===== src/rtl/sum_display_scan_pkg.sv =====
// ============================================================================
// Module : sum_display_pkg
// Brief  : Shared types and segment constants for the sum display scanner.
// Rev    : 1.0
// ============================================================================
`default_nettype none

package sum_display_pkg;

    typedef enum logic [1:0] {
        IDLE = 2'd0,
        CONV = 2'd1,
        SHOW = 2'd2
    } state_t;

    // Active-low {g,f,e,d,c,b,a}
    localparam logic [6:0] SEG_BLANK = 7'h7F;

    localparam logic [6:0] SEG_LUT [0:9] = '{
        7'b1000000, 7'b1111001, 7'b0100100, 7'b0110000, 7'b0011001,
        7'b0010010, 7'b0000010, 7'b1111000, 7'b0000000, 7'b0010000
    };

    localparam logic [2:0] DD_LAST_STEP = 3'd4;

endpackage

`default_nettype wire


===== src/rtl/sum_display_scan_if.sv =====
// ============================================================================
// Module : sum_display_scan_if
// Brief  : Load/result handshake and display pins of the sum display scanner.
// Rev    : 1.0
// ============================================================================
`default_nettype none

interface sum_display_scan_if;
    logic       load;
    logic [4:0] result;
    logic       busy;
    logic [6:0] seg;
    logic [1:0] an;

    modport master (output load, output result, input busy, input seg, input an);
    modport slave  (input load, input result, output busy, output seg, output an);
endinterface

`default_nettype wire


===== src/rtl/sum_display_scan_seg7_decoder.sv =====
// ============================================================================
// Module : seg7_decoder
// Brief  : BCD digit to active-low 7-segment pattern; non-BCD codes blank.
// Rev    : 1.0
// ============================================================================
`default_nettype none

module seg7_decoder
    import sum_display_pkg::*;
(
    input  logic [3:0] bcd,
    output logic [6:0] seg
);

    always_comb begin
        seg = SEG_BLANK;
        case (bcd)
            4'd0:    seg = SEG_LUT[0];
            4'd1:    seg = SEG_LUT[1];
            4'd2:    seg = SEG_LUT[2];
            4'd3:    seg = SEG_LUT[3];
            4'd4:    seg = SEG_LUT[4];
            4'd5:    seg = SEG_LUT[5];
            4'd6:    seg = SEG_LUT[6];
            4'd7:    seg = SEG_LUT[7];
            4'd8:    seg = SEG_LUT[8];
            4'd9:    seg = SEG_LUT[9];
            default: seg = SEG_BLANK;
        endcase
    end

endmodule

`default_nettype wire


===== src/rtl/sum_display_scan.sv =====
// ============================================================================
// Module : sum_display_scan
// Brief  : Captures a 5-bit sum, converts it to BCD by double-dabble and
//          scans it onto a 2-digit common-anode 7-segment display.
// Rev    : 1.0
// ============================================================================
`default_nettype none

module sum_display_scan
    import sum_display_pkg::*;
#(
    parameter int SCAN_DIV = 1000
)(
    input  wire              clk,
    input  wire              rst_n,
    sum_display_scan_if.slave bus
);

    localparam int CNT_W = $clog2(SCAN_DIV);
    localparam logic [CNT_W-1:0] PRESC_MAX = CNT_W'(SCAN_DIV - 1);

    state_t           r_state;
    state_t           w_state_next;
    logic             w_accept;
    logic             w_finish;

    logic [4:0]       r_shreg;
    logic [7:0]       r_bcd;
    logic [2:0]       r_step;
    logic             r_busy;
    logic [3:0]       r_tens;
    logic [3:0]       r_units;
    logic             r_shown;
    logic [CNT_W-1:0] r_presc;
    logic             r_sel;
    logic [6:0]       r_seg;
    logic [1:0]       r_an;

    logic [7:0]       w_bcd_adj;
    logic [7:0]       w_bcd_next;
    logic [4:0]       w_shreg_next;
    logic             w_dd_unused;
    logic [3:0]       w_digit;
    logic [6:0]       w_seg_dec;
    logic [6:0]       w_seg_next;
    logic [1:0]       w_an_next;

    always_comb begin
        w_state_next = r_state;
        w_accept     = 1'b0;
        w_finish     = 1'b0;
        case (r_state)
            IDLE, SHOW: begin
                if (bus.load) begin
                    w_accept     = 1'b1;
                    w_state_next = CONV;
                end
            end
            CONV: begin
                if (r_step == DD_LAST_STEP) begin
                    w_finish     = 1'b1;
                    w_state_next = SHOW;
                end
            end
            default: w_state_next = IDLE;
        endcase
    end

    always_ff @(posedge clk or negedge rst_n) begin
        if (!rst_n) r_state <= IDLE;
        else        r_state <= w_state_next;
    end

    // One shift/add-3 step: correct each nibble, then shift {bcd, shreg} left.
    always_comb begin
        w_bcd_adj[3:0] = (r_bcd[3:0] >= 4'd5) ? r_bcd[3:0] + 4'd3 : r_bcd[3:0];
        w_bcd_adj[7:4] = (r_bcd[7:4] >= 4'd5) ? r_bcd[7:4] + 4'd3 : r_bcd[7:4];
        {w_dd_unused, w_bcd_next, w_shreg_next} = {w_bcd_adj, r_shreg, 1'b0};
    end

    always_ff @(posedge clk or negedge rst_n) begin
        if (!rst_n) begin
            r_shreg <= '0;
            r_bcd   <= '0;
            r_step  <= '0;
            r_busy  <= 1'b0;
            r_tens  <= '0;
            r_units <= '0;
            r_shown <= 1'b0;
        end else if (w_accept) begin
            r_shreg <= bus.result;
            r_bcd   <= '0;
            r_step  <= '0;
            r_busy  <= 1'b1;
        end else if (r_state == CONV) begin
            r_shreg <= w_shreg_next;
            r_bcd   <= w_bcd_next;
            r_step  <= r_step + 3'd1;
            if (w_finish) begin
                r_tens  <= w_bcd_next[7:4];
                r_units <= w_bcd_next[3:0];
                r_shown <= 1'b1;
                r_busy  <= 1'b0;
            end
        end
    end

    always_ff @(posedge clk or negedge rst_n) begin
        if (!rst_n) begin
            r_presc <= '0;
            r_sel   <= 1'b0;
        end else if (r_shown) begin
            if (r_presc == PRESC_MAX) begin
                r_presc <= '0;
                r_sel   <= ~r_sel;
            end else begin
                r_presc <= r_presc + CNT_W'(1);
            end
        end
    end

    assign w_digit = r_sel ? r_tens : r_units;

    seg7_decoder u_dec (
        .bcd (w_digit),
        .seg (w_seg_dec)
    );

    // Leading-zero suppression on the tens digit.
    always_comb begin
        w_seg_next = SEG_BLANK;
        w_an_next  = 2'b11;
        if (r_shown) begin
            if (r_sel) begin
                w_an_next = 2'b01;
                if (r_tens != 4'd0) w_seg_next = w_seg_dec;
            end else begin
                w_an_next  = 2'b10;
                w_seg_next = w_seg_dec;
            end
        end
    end

    always_ff @(posedge clk or negedge rst_n) begin
        if (!rst_n) begin
            r_seg <= SEG_BLANK;
            r_an  <= 2'b11;
        end else begin
            r_seg <= w_seg_next;
            r_an  <= w_an_next;
        end
    end

    assign bus.busy = r_busy;
    assign bus.seg  = r_seg;
    assign bus.an   = r_an;

endmodule

`default_nettype wire

===== src/flat_wrapper.sv =====
// flat-port wrapper written by rule: the top's interface ports become plain ports
module sum_display_scan_flat import sum_display_pkg::*;
#(
    parameter int SCAN_DIV = 1000
)
  (clk, rst_n, bus_load, bus_result, bus_busy, bus_seg, bus_an);
  sum_display_scan_if bus_i ();
  input  wire clk;
  input  wire rst_n;
  input wire logic [$bits(bus_i.load)-1:0] bus_load;
  input wire logic [$bits(bus_i.result)-1:0] bus_result;
  output wire logic [$bits(bus_i.busy)-1:0] bus_busy;
  output wire logic [$bits(bus_i.seg)-1:0] bus_seg;
  output wire logic [$bits(bus_i.an)-1:0] bus_an;
  assign bus_i.load = bus_load;
  assign bus_i.result = bus_result;
  assign bus_busy = bus_i.busy;
  assign bus_seg = bus_i.seg;
  assign bus_an = bus_i.an;
  sum_display_scan #(.SCAN_DIV(SCAN_DIV)) u_core (.clk(clk), .rst_n(rst_n), .bus(bus_i));
endmodule

===== config.mk =====
export PLATFORM = ihp-sg13g2
export DESIGN_NAME = sum_display_scan_flat
export DESIGN_NICKNAME = d
export VERILOG_FILES = /design/src/rtl/sum_display_scan_pkg.sv /design/src/rtl/sum_display_scan_if.sv /design/src/rtl/sum_display_scan_seg7_decoder.sv /design/src/rtl/sum_display_scan.sv /design/src/flat_wrapper.sv
export SDC_FILE = /design/constraint.sdc
export NUM_CORES = 1
export LEC_CHECK = 0
export BUFFER_PORTS_ARGS = -buffer_cell sg13g2_buf_2
export CAP_MARGIN = 0
export CORE_MARGIN = 20
export CORE_UTILIZATION = 32
export CTS_BUF_LIST = sg13g2_buf_16
export DETAILED_ROUTE_END_ITERATION = 10
export GPL_ROUTABILITY_DRIVEN = 0
export PLACE_DENSITY = 0.57
export SYNTH_ARGS = -nofsm -noshare
export SYNTH_HDL_FRONTEND = slang
export SYNTH_HIERARCHICAL = 1
export SYNTH_SLANG_ARGS = --single-unit

===== constraint.sdc =====
create_clock -name clk -period 1.6 [get_ports clk]
set_input_delay 0.24 -clock clk [delete_from_list [all_inputs] [get_ports clk]]
set_output_delay 0.24 -clock clk [all_outputs]
set_load 0.05 [all_outputs]

# --- Yosys cells after proc, flatten, opt, wreduce, memory -nomap -nowiden ---
# Memory sizes are Yosys's and may differ from the RTL's.
# Cells that the tools add are included.
op_classes:
  n_addsub: 4
  order_cmp: 2
  eq_ne: 6
  muxes: 25
  bitwise: 2
  reduce_logical: 9
ops:
  columns: ["cell", "n"]
  rows:
  - ["$mux 7", 3]
  - ["$mux 8", 2]
  - ["$add 10x1->10 const B", 1]
  - ["$eq 10x10->1 const B", 1]
  - ["$mux 10", 1]
  - ["$mux 5", 2]
  - ["$mux 3", 3]
  - ["$ge 4x3->1 const B", 2]
  - ["$mux 2", 4]
  - ["$mux 4", 2]
  - ["$mux 1", 7]
  - ["$reduce_and 2->1", 3]
  - ["$add 4x2->4 const B", 1]
  - ["$pmux 2 s2", 1]
  - ["$reduce_bool 2->1", 2]
  - ["$reduce_bool 4->1", 1]
  - ["$add 3x1->3 const B", 1]
  - ["$add 3x2->3 const B", 1]
  - ["$eq 3x3->1 const B", 1]
  - ["$reduce_and 3->1", 1]
  - ["$eq 2x1->1 const B", 1]
  - ["$eq 2x2->1 const B", 1]
  - ["$logic_not 2->1", 1]
  - ["$ne 2x1->1 const B", 1]
  - ["3 further kinds", 4]
word_totals:
  register_bits: 48
  mem_bits_ro: 112
  in_bits: 8
  output_inout_bits: 10
  wordCells: 61
  n_memories: 1
memory_table:
  columns: ["memory", "words", "word_bits", "read_ports", "rd_ports_with_merged_regs", "write_ports", "line", "rtl"]
  rows:
  - ["(no name shown)", 16, 7, 1, 0, 0, "sum_display_scan_seg7_decoder.sv:17", "case (bcd)"]

# --- Logic depth before layout (Yosys ltp) ---
# Gate-level depths: netlist (run 1).
depth:
  ltp_word: 6
  depth_mapped: 6
  mapped_depth_nobuf: 5

# --- By module ---
# The synthesis (run 1) kept the hierarchy.
modules_own_cells:
  columns: ["mod", "instances", "cells_per_inst", "area_each_um2", "seq_area_each_um2"]
  rows:
  - ["sum_display_scan", 1, 229, 4123.9, 2351.5]
  - ["seg7_decoder", 1, 25, 215.9, 0.0]

# --- Worst setup path before layout (run 1) ---
# No wires, ideal clock.
synth_path:
  path_type: "register to register"
  from: "reg u_core.r_sel"
  to: "reg u_core.r_seg[6] (netlist: u_core/bus.seg[6])"
  setup_time_ns: 0.126
  t_arrival_ns: 0.874
  required_ns: 1.474
  setup_slack_ns: 0.600
  stages_incl_launch_ff: 7
  path_buffers: 1
  synth_period_minus_slack_ns: 1.000
  path_cell_list: "dfrbpq_1 buf_1 mux2_1 and2_2 o21ai_1 nand3_1 nor2_1"
synth_between:
  elab_chain_len: 5
synth_rtl:
  columns: ["item", "line", "rtl"]
  rows:
  - ["from (decl)", "sum_display_scan.sv:35", "logic r_sel;"]
  - ["from (signal assigned)", "sum_display_scan.sv:115", "r_sel <= ~r_sel;"]
  - ["$mux 4 (*)", "sum_display_scan.sv:122", "assign w_digit = r_sel ? r_tens : r_units;"]
  - ["net u_core.w_digit[1]", "sum_display_scan.sv:43", "logic [3:0] w_digit;"]
  - ["$mem_v2 16x7 (*)", null, null]
  - ["net u_core.w_seg_dec[6]", "sum_display_scan.sv:44", "logic [6:0] w_seg_dec;"]
  - ["$mux 7", "sum_display_scan.sv:136", "if (r_tens != 4'd0) w_seg_next = w_seg_dec;"]
  - ["$mux 7 (*)", "sum_display_scan.sv:134", "if (r_sel) begin"]
  - ["$mux 7 (*)", "sum_display_scan.sv:133", "if (r_shown) begin"]
  - ["to (signal assigned)", "sum_display_scan.sv:149", "r_seg <= w_seg_next;"]
  - ["to (decl)", "sum_display_scan.sv:36", "logic [6:0] r_seg;"]
# The timed path passes the listed nets; every way through them passes the cells marked *.
# A chain may end at the register's enable or synchronous reset.

# --- Final worst setup path (run 1) ---
layout_path:
  from: "reg u_core.r_state[1]"
  to: "reg u_core.r_units[1]"
layout_between:
  elab_chain_len: 5
  elab_cells_between_ends: 8
  cone_classes: "eq/ne (2); mux (2); bitwise (1); reduce/logical (3)"
layout_rtl:
  columns: ["item", "line", "rtl"]
  rows:
  - ["from (decl)", "sum_display_scan.sv:22", "state_t r_state;"]
  - ["from (signal assigned)", "sum_display_scan.sv:71", "else r_state <= w_state_next;"]
  - ["$eq 2x2->1 or $logic_not 2->1 (tied branches)", "sum_display_scan.sv:52", "case (r_state)"]
  - ["$reduce_or 2->1", "sum_display_scan.sv:52", null]
  - ["$mux 1", "sum_display_scan.sv:52", null]
  - ["$not 1->1 (no line)", null, null]
  - ["$reduce_and 3->1 (no line) (*)", null, null]
  - ["to (signal assigned)", "sum_display_scan.sv:101", "r_units <= w_bcd_next[3:0];"]
  - ["to (decl)", "sum_display_scan.sv:32", "logic [3:0] r_units;"]
# Every way passes the cells marked *; elsewhere a longest branch is shown, timed or not.

==> results.toml, run 1 <==
[status]
outcome = "finished clean"

[floorplan]
core-area_mm2 = 0.0132
nWellTaps = 0
rows = 30
die-width_um = 156
initial_core_util_pct = 32.9
boundaryPins = 18
die_h_um = 156
dieArea_mm2 = 0.0245

[synth]
ys_ff_latch = 48
synthDistinctLibCells = 29
syn_avg_cell_area_um2 = 17.1
syn_inst = 254
synthesis.nets = 262
seq_area_frac_synth_pct = 54.2
yosysWarnings = 5
netlist_area_mm2 = 0.00434

[timing]
setup_viol = 0
tightest_slew_ps = 449
drv_slew = 0
rsz0062_at_grt = "false"
fmax_ghz = 0.844
fin_ws_ps = 415
fin_skew_ps = 2.10
drv_fanout = 0
fin_hold_ws_ps = 292
hold_viol_final = 0
period_needed_ps = 1190
fin_crit_sh_pct = 74.1
final.setup.tns_ps = 0
max_slew_margin_pct = 82.1

[place]
pre_cts_ws_ps = 429
place_area_mm2 = 0.00452
dp_hpwl_mm = 4.69
port_buffers = 17
dp_cells = 277

[detailed_routing]
via_per_inst = 6.24
drt_wl_total_mm = 6.43
detail-route-antenna-nets = 0
wire_per_inst_um = 22.5
num_vias = 1785
dr.pass1.iters = 4
drc = 0
drt_iter0_drc = 106

[worst_setup_path]
cp-start-kind = "flip-flop"
r2r-start = "u_core/r_state[1]"
worst-setup-path-type = "reg2reg"
r2r-end = "u_core/r_units[1]"
cp.arrival_ps = 1220
reg2reg_depth = 5
critPathRequiredTime_ps = 1640
path_max_fanout = 8
endpoint_kind = "flip-flop"
ff2ff_setup_slack_ps = 410
startpoint = "u_core/r_state[1]"

[global_routing]
first_global_vias = 1782
antenna_found_initial = 0
grt_max_degree = 9
track_usage_pct = 3.86
overflow = 0
grt_pass1_wl_mm = 10.7

[final_layout]
n_fill_cell = 834
final_util_pct = 37.4
layout.cells.non_filler = 286
drive_above_1_share_pct = 12.9
nets = 296
antennaDiodeCount = 0
final_area_mm2 = 0.00492
syn_to_final_growth_pct = 13.5

[clock_network]
cts_resized = 0
post_cts.repair.setup_buffers = 0
numCtsBuffers = 9
cts_tree = "built"
cts_sinks = 48
path_clk_slew_ps = 20
hold_buffers = 0
root_buffer = "buf_16"
clockBufferDepth = 2
cts_max_level = 3
clock_latency_ps = 160

[hold_path]
min_to = "u_core/r_presc[2]"
holdCritPathClass = "reg2reg"
hold_depth = 1
hp-start = "u_core/r_presc[2]"

[power]
power_density_mw_per_mm2 = 929
ir_drop_v = 0.00901
leakagePower_nw = 542
p_total_mw = 4.58

[run]
cap_violations = 0
cells in the mapped netlist:
| cell type | count | area [um2] |
|---|---|---|
| a21o_1 | 4 | 50.8 |
| nor2_1 | 23 | 167 |
| nand2_1 | 13 | 94.3 |
| dfrbpq_1 | 48 | 2350 |
| nor2b_1 | 9 | 81.6 |
| mux2_1 | 15 | 272 |
| a21oi_2 | 3 | 43.5 |
| nand3b_1 | 2 | 25.4 |
| buf_2 | 2 | 18.1 |
| and4_1 | 2 | 29.0 |
| a21oi_1 | 15 | 136 |
| nand3_1 | 6 | 54.4 |
| nand4_1 | 5 | 54.4 |
| xor2_1 | 2 | 29.0 |
| o21ai_1 | 30 | 272 |
| nor4_2 | 1 | 21.8 |
| a22oi_1 | 8 | 86.8 |
| nor4_1 | 2 | 21.8 |
| buf_1 | 6 | 43.5 |
| or2_1 | 4 | 36.3 |
| inv_1 | 26 | 142 |
| and2_1 | 3 | 27.2 |
| buf_8 | 1 | 23.6 |
| and2_2 | 1 | 10.9 |
| nor3_1 | 6 | 54.4 |
| nor2_2 | 3 | 32.7 |
| buf_4 | 1 | 14.5 |
| xnor2_1 | 5 | 72.6 |
| nand2b_1 | 8 | 72.6 |
worst max-delay path, cell delays in order (launching register included):
cell and delay (ps):
dfrbpq_1 210, nand2b_1 120, nor4_2 370, buf_2 250
nor2_1 50, a21oi_1 60
worst max-delay path by stage:
| stage | end | slack, ps | depth (start not counted) |
|---|---|---|---|
| 2_1_floorplan | u_core/bus.seg[6] | 600 | 6 |
| 3_3_place_gp | u_core/r_units[1] | 480 | 5 |
| 3_5_place_dp | u_core/r_units[1] | 430 | 5 |
| 4_1_cts | u_core/r_units[1] | 430 | 5 |
| 5_1_grt | u_core/r_units[1] | 330 | 5 |
| 6_report | u_core/r_units[1] | 410 | 5 |
layout by cell type (no fill, tap or decap):
cell type  instances
nor2_2             3
nor4_1             2
dfrbpq_1          48
nand2_1           13
nor4_2             1
nor3_1             6
xor2_1             2
a21oi_2            3
and4_1             2
nand3_1            6
nand4_1            5
inv_1             26
a21o_1             4
a22oi_1            8
a21oi_1           15
o21ai_1           30
and2_2             1
nor2b_1            9
buf_16             9
xnor2_1            5
nand3b_1           2
and2_1             3
mux2_1            15
nor2_1            23
buf_2             20
nand2b_1           8
or2_1              4
buf_1             13
registers in the layout, summed over array words and instances, names as in the netlist:
signal,count
u_core/r_presc,10
u_core/r_tens,4
u_core/r_shreg,5
u_core/r_units,4
u_core/r_bcd,8
u_core/bus.an,2
u_core/r_shown,1
u_core/r_sel,1
u_core/bus.busy,1
u_core/r_state,2
u_core/r_step,3
u_core/bus.seg,7
power breakdown:
part	switching [mW]	internal, mW
clock network	0.346	0.816
registers	0.184	2.12
logic	0.646	0.467
total	1.18	3.40
routing by layer:
layer	wire, um	global-route usage [%]	vias up
Metal2	3630	10.3	797
Metal3	2740	5.73	24
Metal1	-	-	964
Metal5	0	0	-
Metal4	63	0	0
cell type report:
cell class	count	area (um2)	area share [%]
Clock buffer	9	408	8.29
Timing Repair Buffer	33	276	5.60
Sequential cell	48	2350	47.8
Multi-Input combinational cell	170	1750	35.5
Inverter	26	142	2.87
logic make-up after synthesis:
kind of cell	share of synthesized area, %
AND/OR/NAND/NOR	18.1
flip-flops	54.2
AO/OA/AOI/OAI	13.6
buffers and inverters	5.56
multiplexers	6.27
XOR/XNOR	2.34
Power figures use the tool's default switching activity.
==> run 2, diff against run 1 <==
clock period = 1.1 ns   (was 1.6 ns; I/O delays follow)
==> run 2 against run 1 <==
Effect of this change:
- sequential cell count unchanged
- count of clock-buffer cells in the layout unchanged
- final cell count grew 4.2%
- final area grew 3.1%
- via count up 0.67%
- die area is the same
- sequential power up 46%
- first-iteration DRC count is 7.5% lower
==> results.toml, run 2 (synthesis results as in run 1) <==
[worst_setup_path]
critPathRequiredTime_ps = 1140
path_max_fanout = 6
endpoint_kind = "flip-flop"
worst-setup-path-type = "reg2reg"
cp.arrival_ps = 1040
cp-start-kind = "flip-flop"

[floorplan]
core-area_mm2 = 0.0132
nWellTaps = 0
initial_core_util_pct = 32.9
die_h_um = 156
dieArea_mm2 = 0.0245
die-width_um = 156
rows = 30
boundaryPins = 18

[final_layout]
layout.cells.non_filler = 298
final_util_pct = 38.5
final_area_mm2 = 0.00508
n_fill_cell = 857
syn_to_final_growth_pct = 17.0
register_area_mm2 = 0.00235
largest_reg_flops = 10
nets = 308
antennaDiodeCount = 0
drive_above_1_share_pct = 13.8
final_common_cell = "dfrbpq_1"
regMostFlops = "u_core/r_presc"
layout_common_cells = "dfrbpq_1 (48), o21ai_1 (30), inv_1 (26)"
multi_input_area_mm2 = 0.00175

[detailed_routing]
metal2Wirelength_mm = 3.53
dr.pass1.iters = 4
dr_wl_metal4_um = 59
via_per_inst = 6.03
drc = 0
drt_iter0_drc = 98
drt_wl_total_mm = 6.45
wire_per_inst_um = 21.6
num_vias = 1797
detail-route-antenna-nets = 0
dr_wl_metal3_mm = 2.86

[global_routing]
first_global_vias = 1861
busiest_layer = "Metal2"
grt_max_degree = 9
antenna_found_initial = 0
grtUsagemetal4_pct = 0
grt_pass1_wl_mm = 10.7
track_usage_pct = 3.89
overflow = 0
metal3_usage_pct = 6.28
metal2_usage_pct = 9.67

[timing]
tightest_slew_ps = 242
drv_fanout = 0
setup_viol = 0
rsz0062_at_grt = "false"
drv_slew = 0
fmax_ghz = 0.998
final.setup.tns_ps = 0
period_needed_ps = 1000
hold_viol_final = 0
fin_ws_ps = 98.3
fin_skew_ps = 3.45
fin_crit_sh_pct = 91.1
fin_hold_ws_ps = 228
max_slew_margin_pct = 90.4

[clock_network]
numCtsBuffers = 9
clockBufferDepth = 2
cts_sinks = 48
cts_tree = "built"
root_buffer = "buf_16"
hold_buffers = 0
path_clk_slew_ps = 20
cts_max_level = 3
clock_latency_ps = 160
cts_resized = 0
post_cts.repair.setup_buffers = 0

[power]
leakagePower_nw = 531
power_density_mw_per_mm2 = 1320
ir_drop_v = 0.0175
p_total_mw = 6.71

[place]
port_buffers = 17
dp_hpwl_mm = 4.75
dp_cells = 289
pre_cts_ws_ps = 103
place_area_mm2 = 0.00467

[hold_path]
holdCritPathClass = "in2reg"

[run]
cap_violations = 0

[status]
outcome = "finished clean"
-- run 2: changes by cell type in the layout (fill, tap and decap cells not counted) --
cell	before	now
buf_2	20	19
mux2_2	0	1
buf_1	13	22
mux2_1	15	14
buf_8	0	4
-- run 2: per-layer routing --
layer / vias up / share of wire (%)
Metal1: 991 / -
Metal2: 796 / 55
Metal3: 10 / 44
Metal4: 0 / 0.92
Metal5: - / 0
-- run 2: path summary, 6_finish.rpt --
kind	startpoint	endpoint	slack, ps	cells past startpoint
worst max-delay path	u_core/r_sel	u_core/bus.seg[6]	100	5
worst min-delay path	bus_result[0]	u_core/r_shreg[0]	230	3
worst max register to register	u_core/r_sel	u_core/bus.seg[6]	100	5
worst min register to register	u_core/r_presc[1]	u_core/r_presc[1]	300	1
max in group asynchronous	rst_n	u_core/bus.seg[3]	500	3
min in group asynchronous	rst_n	u_core/r_bcd[6]	250	1
-- run 2: area by class of cell --
type / count / share of cell area, %
inverter: 26 / 2.79
multi-input combinational: 170 / 34.5
clock buffer: 9 / 8.04
timing repair buffer: 45 / 8.40
sequential: 48 / 46.3
-- run 2: report_power, final --
| group | internal [mW] | switching (mW) |
|---|---|---|
| registers | 3.08 | 0.275 |
| logic | 0.729 | 0.933 |
| clock network | 1.19 | 0.505 |
-- run 2: critical path: stages, from the launching register on --
cell	delay (ps)
dfrbpq_1	250
mux2_1	250
and2_2	130
o21ai_1	90
nand3_1	100
nor2_1	60
==> run 3, diff against run 2 <==
RECOVER_POWER = 50   (was not set)
==> run 3 against run 2 <==
Effect of this change:
- clock power is essentially flat
- sequential share of layout area grew 0.18 points
- highest routed layer unchanged
- largest cell class unchanged
- count of clock-buffer cells in the layout is the same
- largest power group unchanged
- wire length is essentially flat
- non-clock buffer count is the same
- sequential cell count is the same
- sequential power is essentially flat
==> results.toml, run 3 (synthesis results as in run 1) <==
[place]
dp_hpwl_mm = 4.75
place_area_mm2 = 0.00467
port_buffers = 17

[hold_path]
holdCritPathClass = "in2reg"
hold_depth = 3
min_to = "u_core/r_shreg[0]"
hp-start = "bus_result[0]"

[power]
pwr-share-seq_pct = 50.0
p_sw_share_pct = 25.6
power_density_mw_per_mm2 = 1330
intPower_mw = 4.99
comb_power_share_pct = 24.8
clock_power_share_pct = 25.2
p_total_mw = 6.71
ir_drop_v = 0.0175
switchingPower_mw = 1.72
leakagePower_nw = 532

[worst_setup_path]
cp-start-kind = "flip-flop"
endpoint_kind = "flip-flop"
cp.arrival_ps = 1040
worst-setup-path-type = "reg2reg"
path_max_fanout = 6
ff2ff_setup_slack_ps = 100
critPathRequiredTime_ps = 1140
r2r-end = "u_core/bus.seg[6]"
r2r-start = "u_core/r_sel"
reg2reg_depth = 5

[floorplan]
core-area_mm2 = 0.0132
nWellTaps = 0
rows = 30
initial_core_util_pct = 32.9
dieArea_mm2 = 0.0245
boundaryPins = 18
die_h_um = 156
die-width_um = 156

[timing]
fin_skew_ps = 3.45
period_needed_ps = 1000
rsz0062_at_grt = "false"
drv_slew = 0
final.setup.tns_ps = 0
fin_hold_ws_ps = 228
drv_fanout = 0
fmax_ghz = 0.998
setup_viol = 0
max_slew_margin_pct = 90.3
fin_crit_sh_pct = 91.1
hold_viol_final = 0
tightest_slew_ps = 242

[clock_network]
cts_sinks = 48
hold_buffers = 0
numCtsBuffers = 9
cts_max_level = 3
path_clk_slew_ps = 20
root_buffer = "buf_16"
clock_latency_ps = 160
cts_tree = "built"
clockBufferDepth = 2

[final_layout]
final_common_cell = "dfrbpq_1"
antennaDiodeCount = 0
syn_to_final_growth_pct = 16.5
drive_above_1_share_pct = 12.8
layout_common_cells = "dfrbpq_1 (48), o21ai_1 (30), inv_1 (26)"
final_area_mm2 = 0.00506
final_util_pct = 38.4
regMostFlops = "u_core/r_presc"
largest_reg_flops = 10
nets = 308

[run]
cap_violations = 0

[detailed_routing]
detail-route-antenna-nets = 0
num_vias = 1796
drc = 0
metal2Wirelength_mm = 3.53
dr.pass1.iters = 4
drt_wl_total_mm = 6.45
routed.top_layer = "Metal4"
drt_iter0_drc = 99
via_per_inst = 6.03
dr_wl_metal3_mm = 2.86
wire_per_inst_um = 21.6
dr_wl_metal4_um = 59

[global_routing]
overflow = 0
track_usage_pct = 3.89
first_global_vias = 1861
grt_pass1_wl_mm = 10.7
grt_max_degree = 9
antenna_found_initial = 0

[status]
outcome = "finished clean"
## run 3: changes by cell type in the layout (fill, tap and decap cells not counted)
cell,delta
buf_2,-2
buf_8,-1
buf_1,+3
## run 3: worst max-delay path by stage
stage,slack [ps],cells after the start,start,endpoint
2_1_floorplan,100,6,u_core/r_sel,u_core/bus.seg[6]
3_3_place_gp,120,4,u_core/r_presc[9],u_core/r_sel
3_5_place_dp,100,5,u_core/r_sel,u_core/bus.seg[6]
4_1_cts,90,5,u_core/r_sel,u_core/bus.seg[6]
5_1_grt,7,5,u_core/r_sel,u_core/bus.seg[6]
6_report,100,5,u_core/r_sel,u_core/bus.seg[6]
## run 3: what timing repair did
action,in CTS,in global routing
setup endpoints to repair,0,1
endpoints found under the hold margin,0,0
setup buffers,0,0
resized for setup,0,1
## run 3: layout make-up
type	count	area, um2
Timing Repair Buffer	45	406
Sequential cell	48	2350
Clock buffer	9	408
Fill cell	858	8120
Multi-Input combinational cell	170	1750
Inverter	26	142
## run 3: power groups by stage
stage	logic (mW)	registers, mW	clock network (mW)
floorplan	1.27	3.31	0
global placement	1.64	3.36	0
detailed placement	1.67	3.37	0
CTS	1.68	3.35	1.73
global route	1.85	3.39	1.79
finish	1.66	3.35	1.69
## run 3: metrics by stage
step	cells	setup WS, ps
after floorplan	254	99.7
after global placement	289	116
after detailed placement	289	103
after CTS	298	93.5
after global routing	298	7.42
final	298	98.3
## run 3: critical path, cell delays in order, from the launching register on
cell and delay (ps):
dfrbpq_1 250, mux2_1 250, and2_2 130, o21ai_1 90
nand3_1 100, nor2_1 60
## run 3: per-layer routing
layer   global-route usage [%]  up-vias
Metal1                       -      991
Metal2                    9.67      795
Metal3                    6.28       10
Metal4                       0        0
Metal5                       0        -
